`src/rtl/layer3_pkg.sv`:
```
// Shared constants and FSM state type for the layer-3 LIF fire block.
package layer3_pkg;

    localparam int LAYER3_MEM_W      = 16;
    localparam int LAYER3_NUM_NEURON = 10;
    localparam logic signed [LAYER3_MEM_W-1:0] LAYER3_THRESHOLD = 16'sd256;

    typedef enum logic [1:0] {
        ACCUM = 2'd0,
        SCAN  = 2'd1,
        SPIKE = 2'd2,
        DONE  = 2'd3
    } l3_state_e;

endpackage

```
`src/rtl/fire_compare_layer3.sv`:
```
// Threshold compare and post-fire membrane value for one neuron.
// LAYER3_SOFT_RESET_EN selects subtract-threshold (soft) instead of clear-to-zero (hard).
module fire_compare_layer3
    import layer3_pkg::*;
#(
    parameter int BIT_WIDTH_BIG_MEMBRANE = LAYER3_MEM_W,
    parameter logic signed [BIT_WIDTH_BIG_MEMBRANE-1:0] THRESHOLD = LAYER3_THRESHOLD
) (
    input  logic signed [BIT_WIDTH_BIG_MEMBRANE-1:0] membrane_i,
    output logic                                     fire_o,
    output logic signed [BIT_WIDTH_BIG_MEMBRANE-1:0] membrane_next_o
);

    localparam int W = BIT_WIDTH_BIG_MEMBRANE;

`ifdef LAYER3_SOFT_RESET_EN
    // One guard bit catches overflow when THRESHOLD is negative.
    function automatic logic signed [W-1:0] sat_sub(input logic signed [W-1:0] a,
                                                    input logic signed [W-1:0] b);
        logic signed [W:0] diff;
        diff = {a[W-1], a} - {b[W-1], b};
        if (diff[W] != diff[W-1]) begin
            return diff[W] ? {1'b1, {(W-1){1'b0}}} : {1'b0, {(W-1){1'b1}}};
        end
        return diff[W-1:0];
    endfunction
`endif

    always_comb begin
        fire_o = (membrane_i >= THRESHOLD);
`ifdef LAYER3_SOFT_RESET_EN
        membrane_next_o = sat_sub(membrane_i, THRESHOLD);
`else
        membrane_next_o = '0;
`endif
    end

endmodule

```
`src/rtl/lif_fire_layer3.sv`:
```
// Layer-3 LIF membrane store: accumulate updates, then scan for threshold crossings
// and emit spikes with ready/valid handshake. Optional macro: LAYER3_SOFT_RESET_EN.
module lif_fire_layer3
    import layer3_pkg::*;
#(
    parameter int BIT_WIDTH_BIG_MEMBRANE = LAYER3_MEM_W,
    parameter int NUM_NEURON = LAYER3_NUM_NEURON,
    parameter logic signed [BIT_WIDTH_BIG_MEMBRANE-1:0] THRESHOLD = LAYER3_THRESHOLD,
    localparam int ADDR_W = $clog2(NUM_NEURON)
) (
    input  logic                                     clk,
    input  logic                                     reset,
    input  logic                                     upd_valid_i,
    input  logic [ADDR_W-1:0]                        upd_addr_i,
    input  logic signed [BIT_WIDTH_BIG_MEMBRANE-1:0] membrane_update_i,
    input  logic [ADDR_W-1:0]                        rd_addr_i,
    output logic signed [BIT_WIDTH_BIG_MEMBRANE-1:0] membrane_o,
    input  logic                                     timestep_end_i,
    output logic                                     busy_o,
    output logic                                     spike_valid_o,
    input  logic                                     spike_ready_i,
    output logic [ADDR_W-1:0]                        spike_addr_o,
    output logic                                     done_o
);

    localparam int W = BIT_WIDTH_BIG_MEMBRANE;
    localparam logic [ADDR_W-1:0] LAST_IDX = ADDR_W'(NUM_NEURON - 1);

    l3_state_e            state_q, state_d;
    logic [ADDR_W-1:0]    idx_q, idx_d;
    logic signed [W-1:0]  mem_q [NUM_NEURON];

    logic                 wr_en;
    logic [ADDR_W-1:0]    wr_addr;
    logic signed [W-1:0]  wr_data;
    logic                 fire;
    logic signed [W-1:0]  next_mem;

    fire_compare_layer3 #(
        .BIT_WIDTH_BIG_MEMBRANE(W),
        .THRESHOLD             (THRESHOLD)
    ) u_cmp (
        .membrane_i     (mem_q[idx_q]),
        .fire_o         (fire),
        .membrane_next_o(next_mem)
    );

    always_comb begin
        state_d = state_q;
        idx_d   = idx_q;
        wr_en   = 1'b0;
        wr_addr = upd_addr_i;
        wr_data = membrane_update_i;
        case (state_q)
            ACCUM: begin
                wr_en = upd_valid_i && (upd_addr_i <= LAST_IDX);
                if (timestep_end_i) begin
                    state_d = SCAN;
                    idx_d   = '0;
                end
            end
            SCAN: begin
                if (fire) begin
                    // Post-fire value is committed now so the spike can stall freely.
                    state_d = SPIKE;
                    wr_en   = 1'b1;
                    wr_addr = idx_q;
                    wr_data = next_mem;
                end else if (idx_q == LAST_IDX) begin
                    state_d = DONE;
                end else begin
                    idx_d = idx_q + ADDR_W'(1);
                end
            end
            SPIKE: begin
                if (spike_ready_i) begin
                    if (idx_q == LAST_IDX) begin
                        state_d = DONE;
                    end else begin
                        state_d = SCAN;
                        idx_d   = idx_q + ADDR_W'(1);
                    end
                end
            end
            DONE: begin
                state_d = ACCUM;
                idx_d   = '0;
            end
            default: begin
                state_d = ACCUM;
                idx_d   = '0;
            end
        endcase
    end

    always_ff @(posedge clk or posedge reset) begin
        if (reset) begin
            state_q <= ACCUM;
            idx_q   <= '0;
        end else begin
            state_q <= state_d;
            idx_q   <= idx_d;
        end
    end

    always_ff @(posedge clk or posedge reset) begin
        if (reset) begin
            for (int i = 0; i < NUM_NEURON; i++) begin
                mem_q[i] <= '0;
            end
        end else if (wr_en) begin
            mem_q[wr_addr] <= wr_data;
        end
    end

    assign membrane_o    = (rd_addr_i <= LAST_IDX) ? mem_q[rd_addr_i] : '0;
    assign busy_o        = (state_q != ACCUM);
    assign spike_valid_o = (state_q == SPIKE);
    assign spike_addr_o  = idx_q;
    assign done_o        = (state_q == DONE);

endmodule

```
`config.mk`:
```
export PLATFORM = ihp-sg13g2
export DESIGN_NAME = lif_fire_layer3
export DESIGN_NICKNAME = d
export VERILOG_FILES = /design/src/rtl/layer3_pkg.sv /design/src/rtl/fire_compare_layer3.sv /design/src/rtl/lif_fire_layer3.sv
export SDC_FILE = /design/constraint.sdc
export NUM_CORES = 1
export LEC_CHECK = 0
export ABC_AREA = 1
export BUFFER_PORTS_ARGS = -buffer_cell sg13g2_buf_2
export CORE_MARGIN = 20
export CORE_UTILIZATION = 45
export CTS_CLUSTER_DIAMETER = 60
export DETAILED_ROUTE_END_ITERATION = 10
export GPL_TIMING_DRIVEN = 0
export MAX_ROUTING_LAYER = Metal4
export PLACE_DENSITY = 0.63
export SYNTH_ARGS = -nofsm -noshare
export SYNTH_HDL_FRONTEND = slang
export SYNTH_HIERARCHICAL = 1
export SYNTH_SLANG_ARGS = --single-unit
```
`constraint.sdc`:
```
create_clock -name clk -period 10.4 [get_ports clk]
set_input_delay 1.04 -clock clk [delete_from_list [all_inputs] [get_ports clk]]
set_output_delay 1.04 -clock clk [all_outputs]
set_load 0.01 [all_outputs]
```
Word level (Yosys, flattened, before mapping)
Index checks and enable logic that the tools add are counted.
{"block": "classes", "addsub": 1, "n_bitwise": 3, "order_cmp": 7, "n_mux": 27, "reduce_logical": 6, "n_eq_ne": 8}
{"op": "$bwmux 160", "n": 1}
{"op": "$bmux 16 s4", "n": 2}
{"op": "$mux 16", "n": 8}
{"op": "$demux 16 s4", "n": 1}
{"op": "$mux 4", "n": 6}
{"op": "$ge 16x10->1 const B", "n": 1}
{"op": "$pmux 4 s4", "n": 1}
{"op": "$ge 5x5->1 const B", "n": 3}
{"op": "$not 4->5", "n": 3}
{"op": "$mux 2", "n": 5}
{"op": "$le 4x4->1 const B", "n": 2}
{"op": "$pmux 2 s4", "n": 1}
{"op": "$reduce_and 3->1", "n": 2}
{"op": "$lt 5x1->1 const B", "n": 1}
{"op": "$add 4x1->4 const B", "n": 1}
{"op": "$eq 2x2->1 const B", "n": 2}
{"op": "$eq 4x4->1 const B", "n": 1}
{"op": "$ne 2x2->1 const B", "n": 2}
{"op": "$ne 3x3->1 const B", "n": 1}
{"op": "$eq 2x1->1 const B", "n": 1}
{"op": "$logic_and 1x1->1", "n": 2}
{"op": "$logic_not 2->1", "n": 1}
{"op": "$ne 2x1->1 const B", "n": 1}
{"op": "$pmux 1 s2", "n": 1}
{"op": "2 further kinds", "n": 2}
{"block": "totals", "regBits": 166, "out_inout_bits": 23, "in_bits": 29, "word_cells": 64}

Logic depth before layout (Yosys ltp)
Gate-level depths: netlist of run 1.
{"block": "logic_depth", "depth_word": 13, "ltp_mapped": 25, "depth_no_buf": 18}

Hierarchy
Netlist of run 1, hierarchy kept.
{"module": "lif_fire_layer3", "seq_area_each_um2": 8132.1, "n_inst": 1, "cells_each": 1424, "area_per_inst_um2": 19397.7}
{"module": "fire_compare_layer3", "seq_area_each_um2": 0.0, "n_inst": 1, "cells_each": 26, "area_per_inst_um2": 197.8}

Worst setup path after synthesis of run 1
No wires, ideal clock.
{"block": "synth_path", "kind": "input to output", "startpoint": "input rd_addr_i[0]", "endpoint": "output membrane_o[1]", "path_slack_ns": 7.577, "cell_stages": 6, "n_path_buf": 3, "t_arrival_ns": 1.783, "required_time_ns": 9.360, "path_cell_list": "buf_1 > buf_1 > buf_1 > mux2_1 > nand2_1 > nand2_1"}
{"block": "synth_via", "elab_chain_cells": 5}
{"element": "start: declaration", "line_no": "lif_fire_layer3.sv:16", "source": "input logic [ADDR_W-1:0] rd_addr_i,"}
{"element": "$not 4->5 (implied by the code)", "line_no": "lif_fire_layer3.sv:116", "source": "assign membrane_o = (rd_addr_i <= LAST_IDX) ? mem_q[rd_addr_i] : '0;"}
{"element": "$bmux 16 s4", "line_no": "lif_fire_layer3.sv:116"}
{"element": "$mux 16 (implied by the code) (2 in series)", "line_no": "lif_fire_layer3.sv:116"}
{"element": "$mux 16 *", "line_no": "lif_fire_layer3.sv:116"}
{"element": "end: declaration", "line_no": "lif_fire_layer3.sv:17", "source": "output logic signed [BIT_WIDTH_BIG_MEMBRANE-1:0] membrane_o,"}
Every way passes the cells marked *; elsewhere a longest branch is shown, timed or not. The select of a mux whose other input is x is not followed.

Final worst setup path of run 1
{"block": "layout_path", "startpoint": "register idx_q[0] (netlist: spike_addr_o[0])", "endpoint": "register mem_q[114] in the netlist's numbering"}
{"block": "layout_via", "elab_chain_cells": 13}
{"element": "start: declaration", "line_no": "lif_fire_layer3.sv:30", "source": "logic [ADDR_W-1:0] idx_q, idx_d;"}
{"element": "start signal: assignment", "line_no": "lif_fire_layer3.sv:102", "source": "idx_q <= idx_d;"}
{"element": "$not 4->5 (implied by the code) *", "line_no": "lif_fire_layer3.sv:43", "source": ".membrane_i (mem_q[idx_q]),"}
{"element": "$bmux 16 s4 *", "line_no": "lif_fire_layer3.sv:43"}
{"element": "$mux 16 (implied by the code) * (2 in series)", "line_no": "lif_fire_layer3.sv:43"}
{"element": "$ge 16x10->1 *", "line_no": "fire_compare_layer3.sv:30", "source": "fire_o = (membrane_i >= THRESHOLD);"}
{"element": "via fire", "line_no": "lif_fire_layer3.sv:36", "source": "logic fire;"}
{"element": "$mux 4", "line_no": "lif_fire_layer3.sv:63", "source": "if (fire) begin"}
{"element": "$mux 4", "line_no": "lif_fire_layer3.sv:54", "source": "case (state_q)"}
{"element": "$not 4->5 (implied by the code)", "line_no": "lif_fire_layer3.sv:112", "source": "mem_q[wr_addr] <= wr_data;"}
{"element": "$ge 5x5->1 (implied by the code) or $lt 5x1->1 (tied branches)", "line_no": "lif_fire_layer3.sv:112"}
{"element": "$logic_and 1x1->1 (implied by the code)", "line_no": "lif_fire_layer3.sv:112"}
{"element": "$mux 16 (implied by the code)", "line_no": "lif_fire_layer3.sv:112"}
{"element": "$demux 16 s4", "line_no": "lif_fire_layer3.sv:112"}
{"element": "$bwmux 160", "line_no": "lif_fire_layer3.sv:112"}
{"element": "end signal: indexed assignment", "line_no": "lif_fire_layer3.sv:112"}
{"element": "end: declaration", "line_no": "lif_fire_layer3.sv:31", "source": "logic signed [W-1:0] mem_q [NUM_NEURON];"}
Mark *: on every way through the listed nets, which the timed path passes. The rest lies on a longest branch. The select of a mux whose other input is x is not followed.
A chain may end at the register's enable or synchronous reset.

==> results of run 1 <==
## layer usage
metal / track usage (%) / wire length, um / vias to the layer above
Metal1: - / - / 4893
Metal2: 29.1 / 25000 / 4805
Metal3: 19.5 / 24200 / 561
Metal4: 0.799 / 4690 / 0
Metal5: - / 0 / -
## sequential cells by signal, indices dropped and copies added (netlist names)
signal,count
mem_q,160
spike_addr_o,4
state_q,2
## metrics by stage
| stage | total power [mW] | util (%) |
|---|---|---|
| floorplan | 2.03 | - |
| global placement | 2.34 | 47.1 |
| global route | 3.26 | 53.0 |
| detailed placement | 2.42 | 49.3 |
| finish | 3.12 | 53.0 |
| CTS | 3.10 | 53.0 |
## report_power, final
part | switching [mW] | internal (mW)
clock network | 0.223 | 0.458
logic | 0.651 | 0.415
registers | 0.125 | 1.24
## tightest hold or removal path, delay by kind of cell, from the launching register on
| family | cells | cell delay (ns) |
|---|---|---|
| DFF | 1 | 0.18 |
| and+or+nand+nor | 2 | 0.07 |
## area by class of cell
| cell class | count | area (um^2) |
|---|---|---|
| Multi-Input combinational cell | 942 | 8400 |
| Tie cell | 16 | 116 |
| Fill cell | 2388 | 19100 |
| Clock buffer | 49 | 1500 |
| Sequential cell | 166 | 8130 |
| Timing Repair Buffer | 170 | 1320 |
| Inverter | 77 | 437 |
| Buffer | 143 | 1580 |
| Clock inverter | 6 | 32.7 |
## worst paths after layout
check	start	endpoint	slack, ns
setup / recovery	spike_addr_o[0]	mem_q[114]	6.70
hold / removal	mem_q[113]	mem_q[113]	0.28
setup reg to reg	spike_addr_o[0]	mem_q[114]	6.70
hold reg to reg	mem_q[113]	mem_q[113]	0.28
max in group asynchronous	reset	mem_q[42]	8.25
min in group asynchronous	reset	mem_q[40]	1.24
==> results by group, run 1 <==
Outcome
  • Status: complete, but fails checks
  • Failing checks: max-fanout violations

Yosys
  • Synth Warn #: 4
  • Cell Area, Synth: 18600 um^2
  • Syn Area/Cell: 14.0 um^2
  • Syn Inst Count: 1329

Clock network
  • Inserted Clock Buffers: 49
  • Post-CTS Setup Bufs: 0
  • Clock-pin slew on the worst setup and hold paths: 0.03 ns
  • Max Buffers Root-to-Sink: 3
  • Cts repair resizes: 0
  • Cts hold-fix bufs: 0
  • Root buffer cell: buf_8
  • CTS tree: built
  • Clock sink total: 166
  • Skew-Pair Late Insertion Delay: 0.38 ns
  • Number of H-tree levels: 5

GRT
  • Vias in the first global route: 10100
  • Initial antenna violation count: 0
  • GRT Resource Usage Total: 16.7%
  • Global route overflow: 0
  • Largest net degree at the start of global routing: 17
  • Wire length of the first global-routing pass: 78.6 mm

Timing
  • Final setup margin: 6.70 ns
  • Final setup fails: 0
  • Unrepaired setup endpoints after global routing: false
  • Worst Tran Pin Value: 0.427 ns
  • Max Slew Vio Count: 0
  • Fmax: 270 MHz
  • Final hold viol count: 0
  • Final hold slack: 0.284 ns
  • Final setup TNS: 0 ns
  • Slew headroom: 83.0%
  • Final min period: 3.70 ns
  • Skew final: 0.00658 ns
  • Final Cycle Share: 35.6%
  • Pins over their fanout limit: 1

Routing
  • Initial DRC count: 846
  • DRC viols: 0
  • Vias after detailed routing: 10300
  • Via density: 6.54
  • Final WL: 53.8 mm
  • TritonRoute pass-1 iters: 5
  • DR WL/cell: 34.3 um
  • Remaining antenna violation count: 0

Critical path
  • CP top delay family: buffers and inverters
  • WS Path Type: reg2reg
  • Reg2reg path depth: 25
  • Crit-path max FO: 8
  • CP startpoint kind: flip-flop
  • Crit path buffers/inverters: 14
  • Slowest cell on crit path: buf_1
  • Levels on crit path: 25
  • Critical Path Most Common Cell: buf_1
  • Max stage delay on crit path: 0.34 ns
  • Endpoint type of the worst setup path: flip-flop
  • WP data required: 10.66 ns
  • Worst EP arrival: 3.96 ns

Floorplanning
  • Num ports: 52
  • Rows: 53
  • Die W: 243 um
  • DIE AREA: 59100 um^2
  • Tap cells: 0
  • Initial Utilization: 45.7%
  • Core area: 40600 um^2
  • Die H: 243 um

Place
  • GP Congestion: 0.658
  • IO buf count: 49
  • DP Worst Slack: 6.70 ns
  • Placed Instances: 1514
  • Dpl hpwl: 42.7 mm
  • Placement Cell Area: 20000 um^2

Cells and area
  • Nets: 1594
  • Commonest non-fill, non-tap cell in the layout: nand2_1
  • Layout cell share with drive strength beyond 1: 17.5%
  • Synth-to-Final Area Change: 16.0%
  • Diode count: 0
  • Commonest non-fill, non-tap cells in the layout: nand2_1, nand3_1, buf_1
  • Final Instance Area: 21500 um^2
  • Fin cells: 1569

Min path
  • Hold Path Depth: 2
  • Worst hold path class: reg2reg

Power and ir drop
  • Peak supply drop: 4.08 mV
  • Power density over the cells: 145 nW/um^2
  • Leakage power total: 1310 nW

Flow run
  • MaxCap Viol Count: 0
Power figures use the tool's default switching activity.
==> run 2: changes to the inputs <==
--- a/config.mk
+++ b/config.mk
@@ -5,7 +5,7 @@
 export SDC_FILE = /design/constraint.sdc
 export NUM_CORES = 1
 export LEC_CHECK = 0
-export ABC_AREA = 1
+export ABC_AREA = 0
 export BUFFER_PORTS_ARGS = -buffer_cell sg13g2_buf_2
 export CORE_MARGIN = 20
 export CORE_UTILIZATION = 45
@@ -13,7 +13,7 @@
 export DETAILED_ROUTE_END_ITERATION = 10
 export GPL_TIMING_DRIVEN = 0
 export MAX_ROUTING_LAYER = Metal4
-export PLACE_DENSITY = 0.63
+export PLACE_DENSITY = 0.66
 export SYNTH_ARGS = -nofsm -noshare
 export SYNTH_HDL_FRONTEND = slang
 export SYNTH_HIERARCHICAL = 1
==> constraint.sdc (replaced) <==
create_clock -name clk -period 3.4 [get_ports clk]
set_input_delay 0.34 -clock clk [delete_from_list [all_inputs] [get_ports clk]]
set_output_delay 0.34 -clock clk [all_outputs]
set_load 0.01 [all_outputs]
==> results by group, run 2 <==
Outcome
  • Status: complete, but fails checks
  • Failing checks: max-fanout violations

Clock network
  • Clock-pin slew on the worst setup and hold paths: 0.02 ns
  • Number of H-tree levels: 5
  • Clock sink total: 166
  • Inserted Clock Buffers: 49
  • Root buffer cell: buf_8
  • Max Buffers Root-to-Sink: 3
  • Skew-Pair Late Insertion Delay: 0.37 ns
  • CTS tree: built
  • Cts hold-fix bufs: 0
  • Post-CTS Setup Bufs: 0

Routing
  • DRC viols: 0
  • Remaining antenna violation count: 0
  • Via density: 6.98
  • DR WL/cell: 40.1 um
  • TritonRoute pass-1 iters: 4
  • Final WL: 34.9 mm
  • Vias after detailed routing: 6086
  • Initial DRC count: 276

Floorplanning
  • Num ports: 52
  • Core area: 34900 um^2
  • Tap cells: 0
  • DIE AREA: 52500 um^2
  • Die W: 229 um
  • Rows: 49
  • Die H: 229 um
  • Initial Utilization: 46.1%

Timing
  • Final setup fails: 0
  • Pins over their fanout limit: 1
  • Max Slew Vio Count: 0
  • Fmax: 317 MHz
  • Final hold viol count: 0
  • Worst Tran Pin Value: 0.511 ns
  • Final hold slack: 0.248 ns
  • Skew final: 0.00605 ns
  • Slew headroom: 79.6%
  • Final Cycle Share: 92.7%
  • Final min period: 3.15 ns
  • Final setup margin: 0.249 ns

GRT
  • Initial antenna violation count: 0
  • Largest net degree at the start of global routing: 17
  • Busiest layer in global routing: Metal2
  • GR Util Metal3: 15.0%
  • GRT Resource Usage Total: 12.4%
  • Metal2 Use GR: 21.5%
  • Grt Metal4 use: 0.0672%
  • Global route overflow: 0
  • Vias in the first global route: 6834
  • Wire length of the first global-routing pass: 52.6 mm

Power and ir drop
  • Leakage power total: 1160 nW
  • Peak supply drop: 10.8 mV
  • Total power: 8.84 mW
  • Power density over the cells: 470 nW/um^2

Critical path
  • CP startpoint kind: flip-flop
  • Endpoint type of the worst setup path: flip-flop
  • Crit-path max FO: 8
  • WP data required: 3.65 ns
  • WS Path Type: reg2reg
  • Worst EP arrival: 3.40 ns

Min path
  • Worst hold path class: in2reg

Place
  • GP Congestion: 0.586
  • IO buf count: 49
  • Placed Instances: 817
  • DP Worst Slack: -0.569 ns
  • Dpl hpwl: 26.3 mm

Cells and area
  • Commonest non-fill, non-tap cells in the layout: mux2_1, dfrbpq_1, buf_1
  • Nets: 897
  • Commonest non-fill, non-tap cell in the layout: mux2_1
  • Diode count: 0
  • Fin cells: 872
  • Top reg by flops: mem_q
  • Max reg flops: 160
  • Synth-to-Final Area Change: 16.7%
  • Layout cell share with drive strength beyond 1: 19.7%

Flow run
  • MaxCap Viol Count: 0

Yosys
  • Syn Inst Count: 676
  • Cell Area, Synth: 16100 um^2
  • Synth Warn #: 4
  • Syn Area/Cell: 23.8 um^2
## run 2: area by class of cell
class                      instances  area (um^2)
clock inverter                     6         32.7
fill                            1799        16100
buffer                            94         1140
sequential                       166         8130
inverter                           9         50.8
tie                               16          116
timing repair buffer             126         1030
multi-input combinational        406         6810
clock buffer                      49         1500
## run 2: metal layers
layer | up-vias | wire length (um)
Metal4 | 0 | 456
Metal5 | - | 0
Metal1 | 3033 | -
Metal3 | 107 | 16300
Metal2 | 2946 | 18200
## run 2: metrics by stage
stage          instance area (um^2)  setup TNS [ns]  util (%)
2_1_floorplan                 16200               0         -
3_3_place_gp                  16700         -153.20      47.7
3_5_place_dp                  17200          -41.23      49.3
4_1_cts                       18800               0      53.8
5_1_grt                       18800        -0.00300      53.8
6_report                      18800               0      53.8
## run 2: critical path: stages, from the launching register on
cell and delay, ns:
dfrbpq_1 0.18, buf_2 0.11, buf_4 0.11, buf_2 0.16
buf_4 0.18, mux4_1 0.24, a22oi_1 0.12, o21ai_1 0.09
nor4_2 0.19, a21oi_2 0.15, nand3b_1 0.10, buf_4 0.12
buf_1 0.16, buf_8 0.13, buf_4 0.15, buf_4 0.13
buf_4 0.15, mux2_1 0.13, buf_4 0.10, buf_1 0.18
mux2_1 0.15
## run 2: worst paths after layout
path	from	to	slack [ns]	cells after the start
worst max-delay path	spike_addr_o[0]	mem_q[25]	0.25	20
worst min register to register	mem_q[18]	mem_q[18]	0.32	1
worst min-delay path	spike_ready_i	state_q[1]	0.25	4
max in group asynchronous	reset	mem_q[63]	2.30	6
worst max register to register	spike_addr_o[0]	mem_q[25]	0.25	20
min in group asynchronous	reset	mem_q[74]	0.56	4
## run 2: repair_timing
action                     4_1_cts  5_1_grt
setup endpoints to repair       93       71
gates resized for setup          6        6
gates cloned                     0        0
## run 2: power by group
part	internal, mW	switching (mW)	total, mW
Clock	1.40	0.654	2.06
Combinational	1.41	1.05	2.47
Sequential	3.92	0.399	4.32
==> run 3: changes to the inputs <==
--- a/config.mk
+++ b/config.mk
@@ -8,12 +8,12 @@
 export ABC_AREA = 0
 export BUFFER_PORTS_ARGS = -buffer_cell sg13g2_buf_2
 export CORE_MARGIN = 20
-export CORE_UTILIZATION = 45
+export CORE_UTILIZATION = 40
 export CTS_CLUSTER_DIAMETER = 60
 export DETAILED_ROUTE_END_ITERATION = 10
 export GPL_TIMING_DRIVEN = 0
 export MAX_ROUTING_LAYER = Metal4
-export PLACE_DENSITY = 0.66
+export PLACE_DENSITY = 0.59
 export SYNTH_ARGS = -nofsm -noshare
 export SYNTH_HDL_FRONTEND = slang
 export SYNTH_HIERARCHICAL = 1
==> results by group, run 3 (synthesized netlist as in run 2, its figures left out) <==
Floorplanning
  • Initial Utilization: 41.0%
  • Die H: 241 um
  • Tap cells: 0
  • Core area: 39300 um^2
  • DIE AREA: 57900 um^2
  • Num ports: 52
  • Rows: 52
  • Die W: 241 um

Clock network
  • Inserted Clock Buffers: 49
  • Max Buffers Root-to-Sink: 3
  • CTS tree: built
  • Skew-Pair Late Insertion Delay: 0.39 ns
  • Number of H-tree levels: 5
  • Clock-pin slew on the worst setup and hold paths: 0.03 ns
  • Root buffer cell: buf_8
  • Clock sink total: 166

Routing
  • Via density: 7.00
  • TritonRoute pass-1 iters: 4
  • Remaining antenna violation count: 0
  • Metal2 wire length: 18.5 mm
  • Vias after detailed routing: 6107
  • Metal4 wire len: 937 um
  • DRC viols: 0
  • Final WL: 36.3 mm
  • DR WL/cell: 41.5 um
  • DR WL Metal3: 16.8 mm
  • Initial DRC count: 378

Critical path
  • Reg2reg path depth: 20
  • Endpoint type of the worst setup path: flip-flop
  • Max stage delay on crit path: 0.27 ns
  • Crit-path cells: buf_2 > buf_4 > buf_2 > buf_4 > mux4_1 > a22oi_1 > o21ai_1 > nor4_2 > a21oi_2 > nand3b_1 > buf_4 > buf_2 > buf_8 > buf_2 > nand2_1 > a22oi_1 > buf_8 > buf_8 > buf_1 > mux2_1
  • WS Path Type: reg2reg
  • WP data required: 3.67 ns
  • Setup crit start: spike_addr_o[0]
  • Worst reg2reg path startpoint: spike_addr_o[0]
  • R2R Path End: mem_q[37]
  • Crit path to: mem_q[37]
  • CP startpoint kind: flip-flop
  • Worst EP arrival: 3.42 ns
  • Slowest cell on crit path: buf_1
  • Setup slack, reg-to-reg: 0.25 ns
  • Crit-path max FO: 8
  • Critical Path Most Common Cell: buf_2

Place
  • Dpl hpwl: 26.9 mm
  • Placement Cell Area: 17200 um^2
  • GP Congestion: 0.603
  • IO buf count: 49

Power and ir drop
  • Sequential share of power: 48.9%
  • Switching Share: 23.6%
  • Peak supply drop: 6.49 mV
  • NetSw: 2.08 mW
  • Leakage power total: 1440 nW
  • Internal power: 6.74 mW
  • Clock Power Share: 23.3%
  • Comb power frac: 27.8%
  • Power density over the cells: 469 nW/um^2

Cells and area
  • Final Instance Area: 18800 um^2
  • Commonest non-fill, non-tap cells in the layout: mux2_1, dfrbpq_1, buf_1
  • Max reg flops: 160
  • Layout cell share with drive strength beyond 1: 19.6%
  • Top reg by flops: mem_q
  • Diode count: 0
  • Nets: 898
  • Synth-to-Final Area Change: 16.7%
  • Commonest non-fill, non-tap cell in the layout: mux2_1

Timing
  • Final hold slack: 0.261 ns
  • Fmax: 317 MHz
  • Worst Tran Pin Value: 0.494 ns
  • Final hold viol count: 0
  • Skew final: 0.0312 ns
  • Pins over their fanout limit: 1
  • Final min period: 3.15 ns
  • Final setup fails: 0
  • Unrepaired setup endpoints after global routing: false
  • Slew headroom: 80.3%
  • Final Cycle Share: 92.7%
  • Max Slew Vio Count: 0

GRT
  • Wire length of the first global-routing pass: 53.3 mm
  • GRT Resource Usage Total: 11.5%
  • Initial antenna violation count: 0
  • Global route overflow: 0
  • Vias in the first global route: 6736
  • Largest net degree at the start of global routing: 17

Outcome
  • Status: complete, but fails checks
  • Failing checks: max-fanout violations

Min path
  • Worst hold path class: in2reg
  • Hold Path Depth: 4
  • Worst Hold Launch: spike_ready_i

Flow run
  • MaxCap Viol Count: 0
==> run 3: cell types whose count changed in the layout (fill, tap and decap cells not counted) <==
cell	before	now
buf_1	106	108
buf_4	23	22
==> run 3: how the worst min path moves through the flow <==
stage / endpoint / slack, ns
after floorplan: mem_q[16] / 0.30
after global routing: mem_q[151] / 0.26
after CTS: state_q[1] / 0.24
final: state_q[1] / 0.26
after global placement: mem_q[19] / 0.31
after detailed placement: mem_q[22] / 0.31
==> run 3: per-layer routing <==
| metal | vias up | GRT usage (%) | part of all wire (%) |
|---|---|---|---|
| Metal3 | 119 | 13.9 | 46 |
| Metal4 | 0 | 0.0826 | 2.6 |
| Metal5 | - | - | 0 |
| Metal2 | 2961 | 20.0 | 51 |
| Metal1 | 3027 | - | - |
==> run 3: area by class of cell <==
| class | count | area [um^2] |
|---|---|---|
| tie | 16 | 116 |
| clock inverter | 6 | 32.7 |
| fill | 2152 | 20500 |
| buffer | 94 | 1140 |
| clock buffer | 49 | 1500 |
| multi-input combinational | 406 | 6810 |
| sequential | 166 | 8130 |
| timing repair buffer | 127 | 1030 |
| inverter | 9 | 50.8 |
==> run 3: what timing repair did <==
action / 4_1_cts / 5_1_grt
gates resized for setup: 7 / 3
pin swaps: 0 / 0
hold buffers: 0 / 0
setup endpoints to repair: 85 / 49
setup buffers: 0 / 2
==> run 3: per-stage QoR <==
stage / std cells / setup slack [ns] / TNS, ns / power (mW) / util, %
after floorplan: 691 / 0.0290 / 0 / 6.03 / -
after global placement: 740 / -1.00 / -154.04 / 6.59 / 42.4
after detailed placement: 816 / -0.476 / -26.72 / 6.74 / 43.8
after CTS: 871 / 0.0440 / 0 / 8.81 / 47.7
after global routing: 873 / 0.0673 / 0 / 9.17 / 47.8
final: 873 / 0.249 / 0 / 8.82 / 47.8
==> run 3: critical path: cells and delay by family, from the launching register on <==
kind | cells | cell delay, ns
AND/OR/NAND/NOR | 3 | 0.38
multiplexers | 2 | 0.48
AO/OA/AOI/OAI | 4 | 0.46
flip-flops | 1 | 0.18
buffers and inverters | 11 | 1.56
==> run 3: power groups by stage <==
stage	clock, mW	sequential [mW]	combinational (mW)
after CTS	2.06	4.30	2.44
after floorplan	0	4.20	1.82
after global placement	0	4.32	2.26
final	2.05	4.31	2.45
after detailed placement	0	4.33	2.41
after global routing	2.15	4.38	2.65
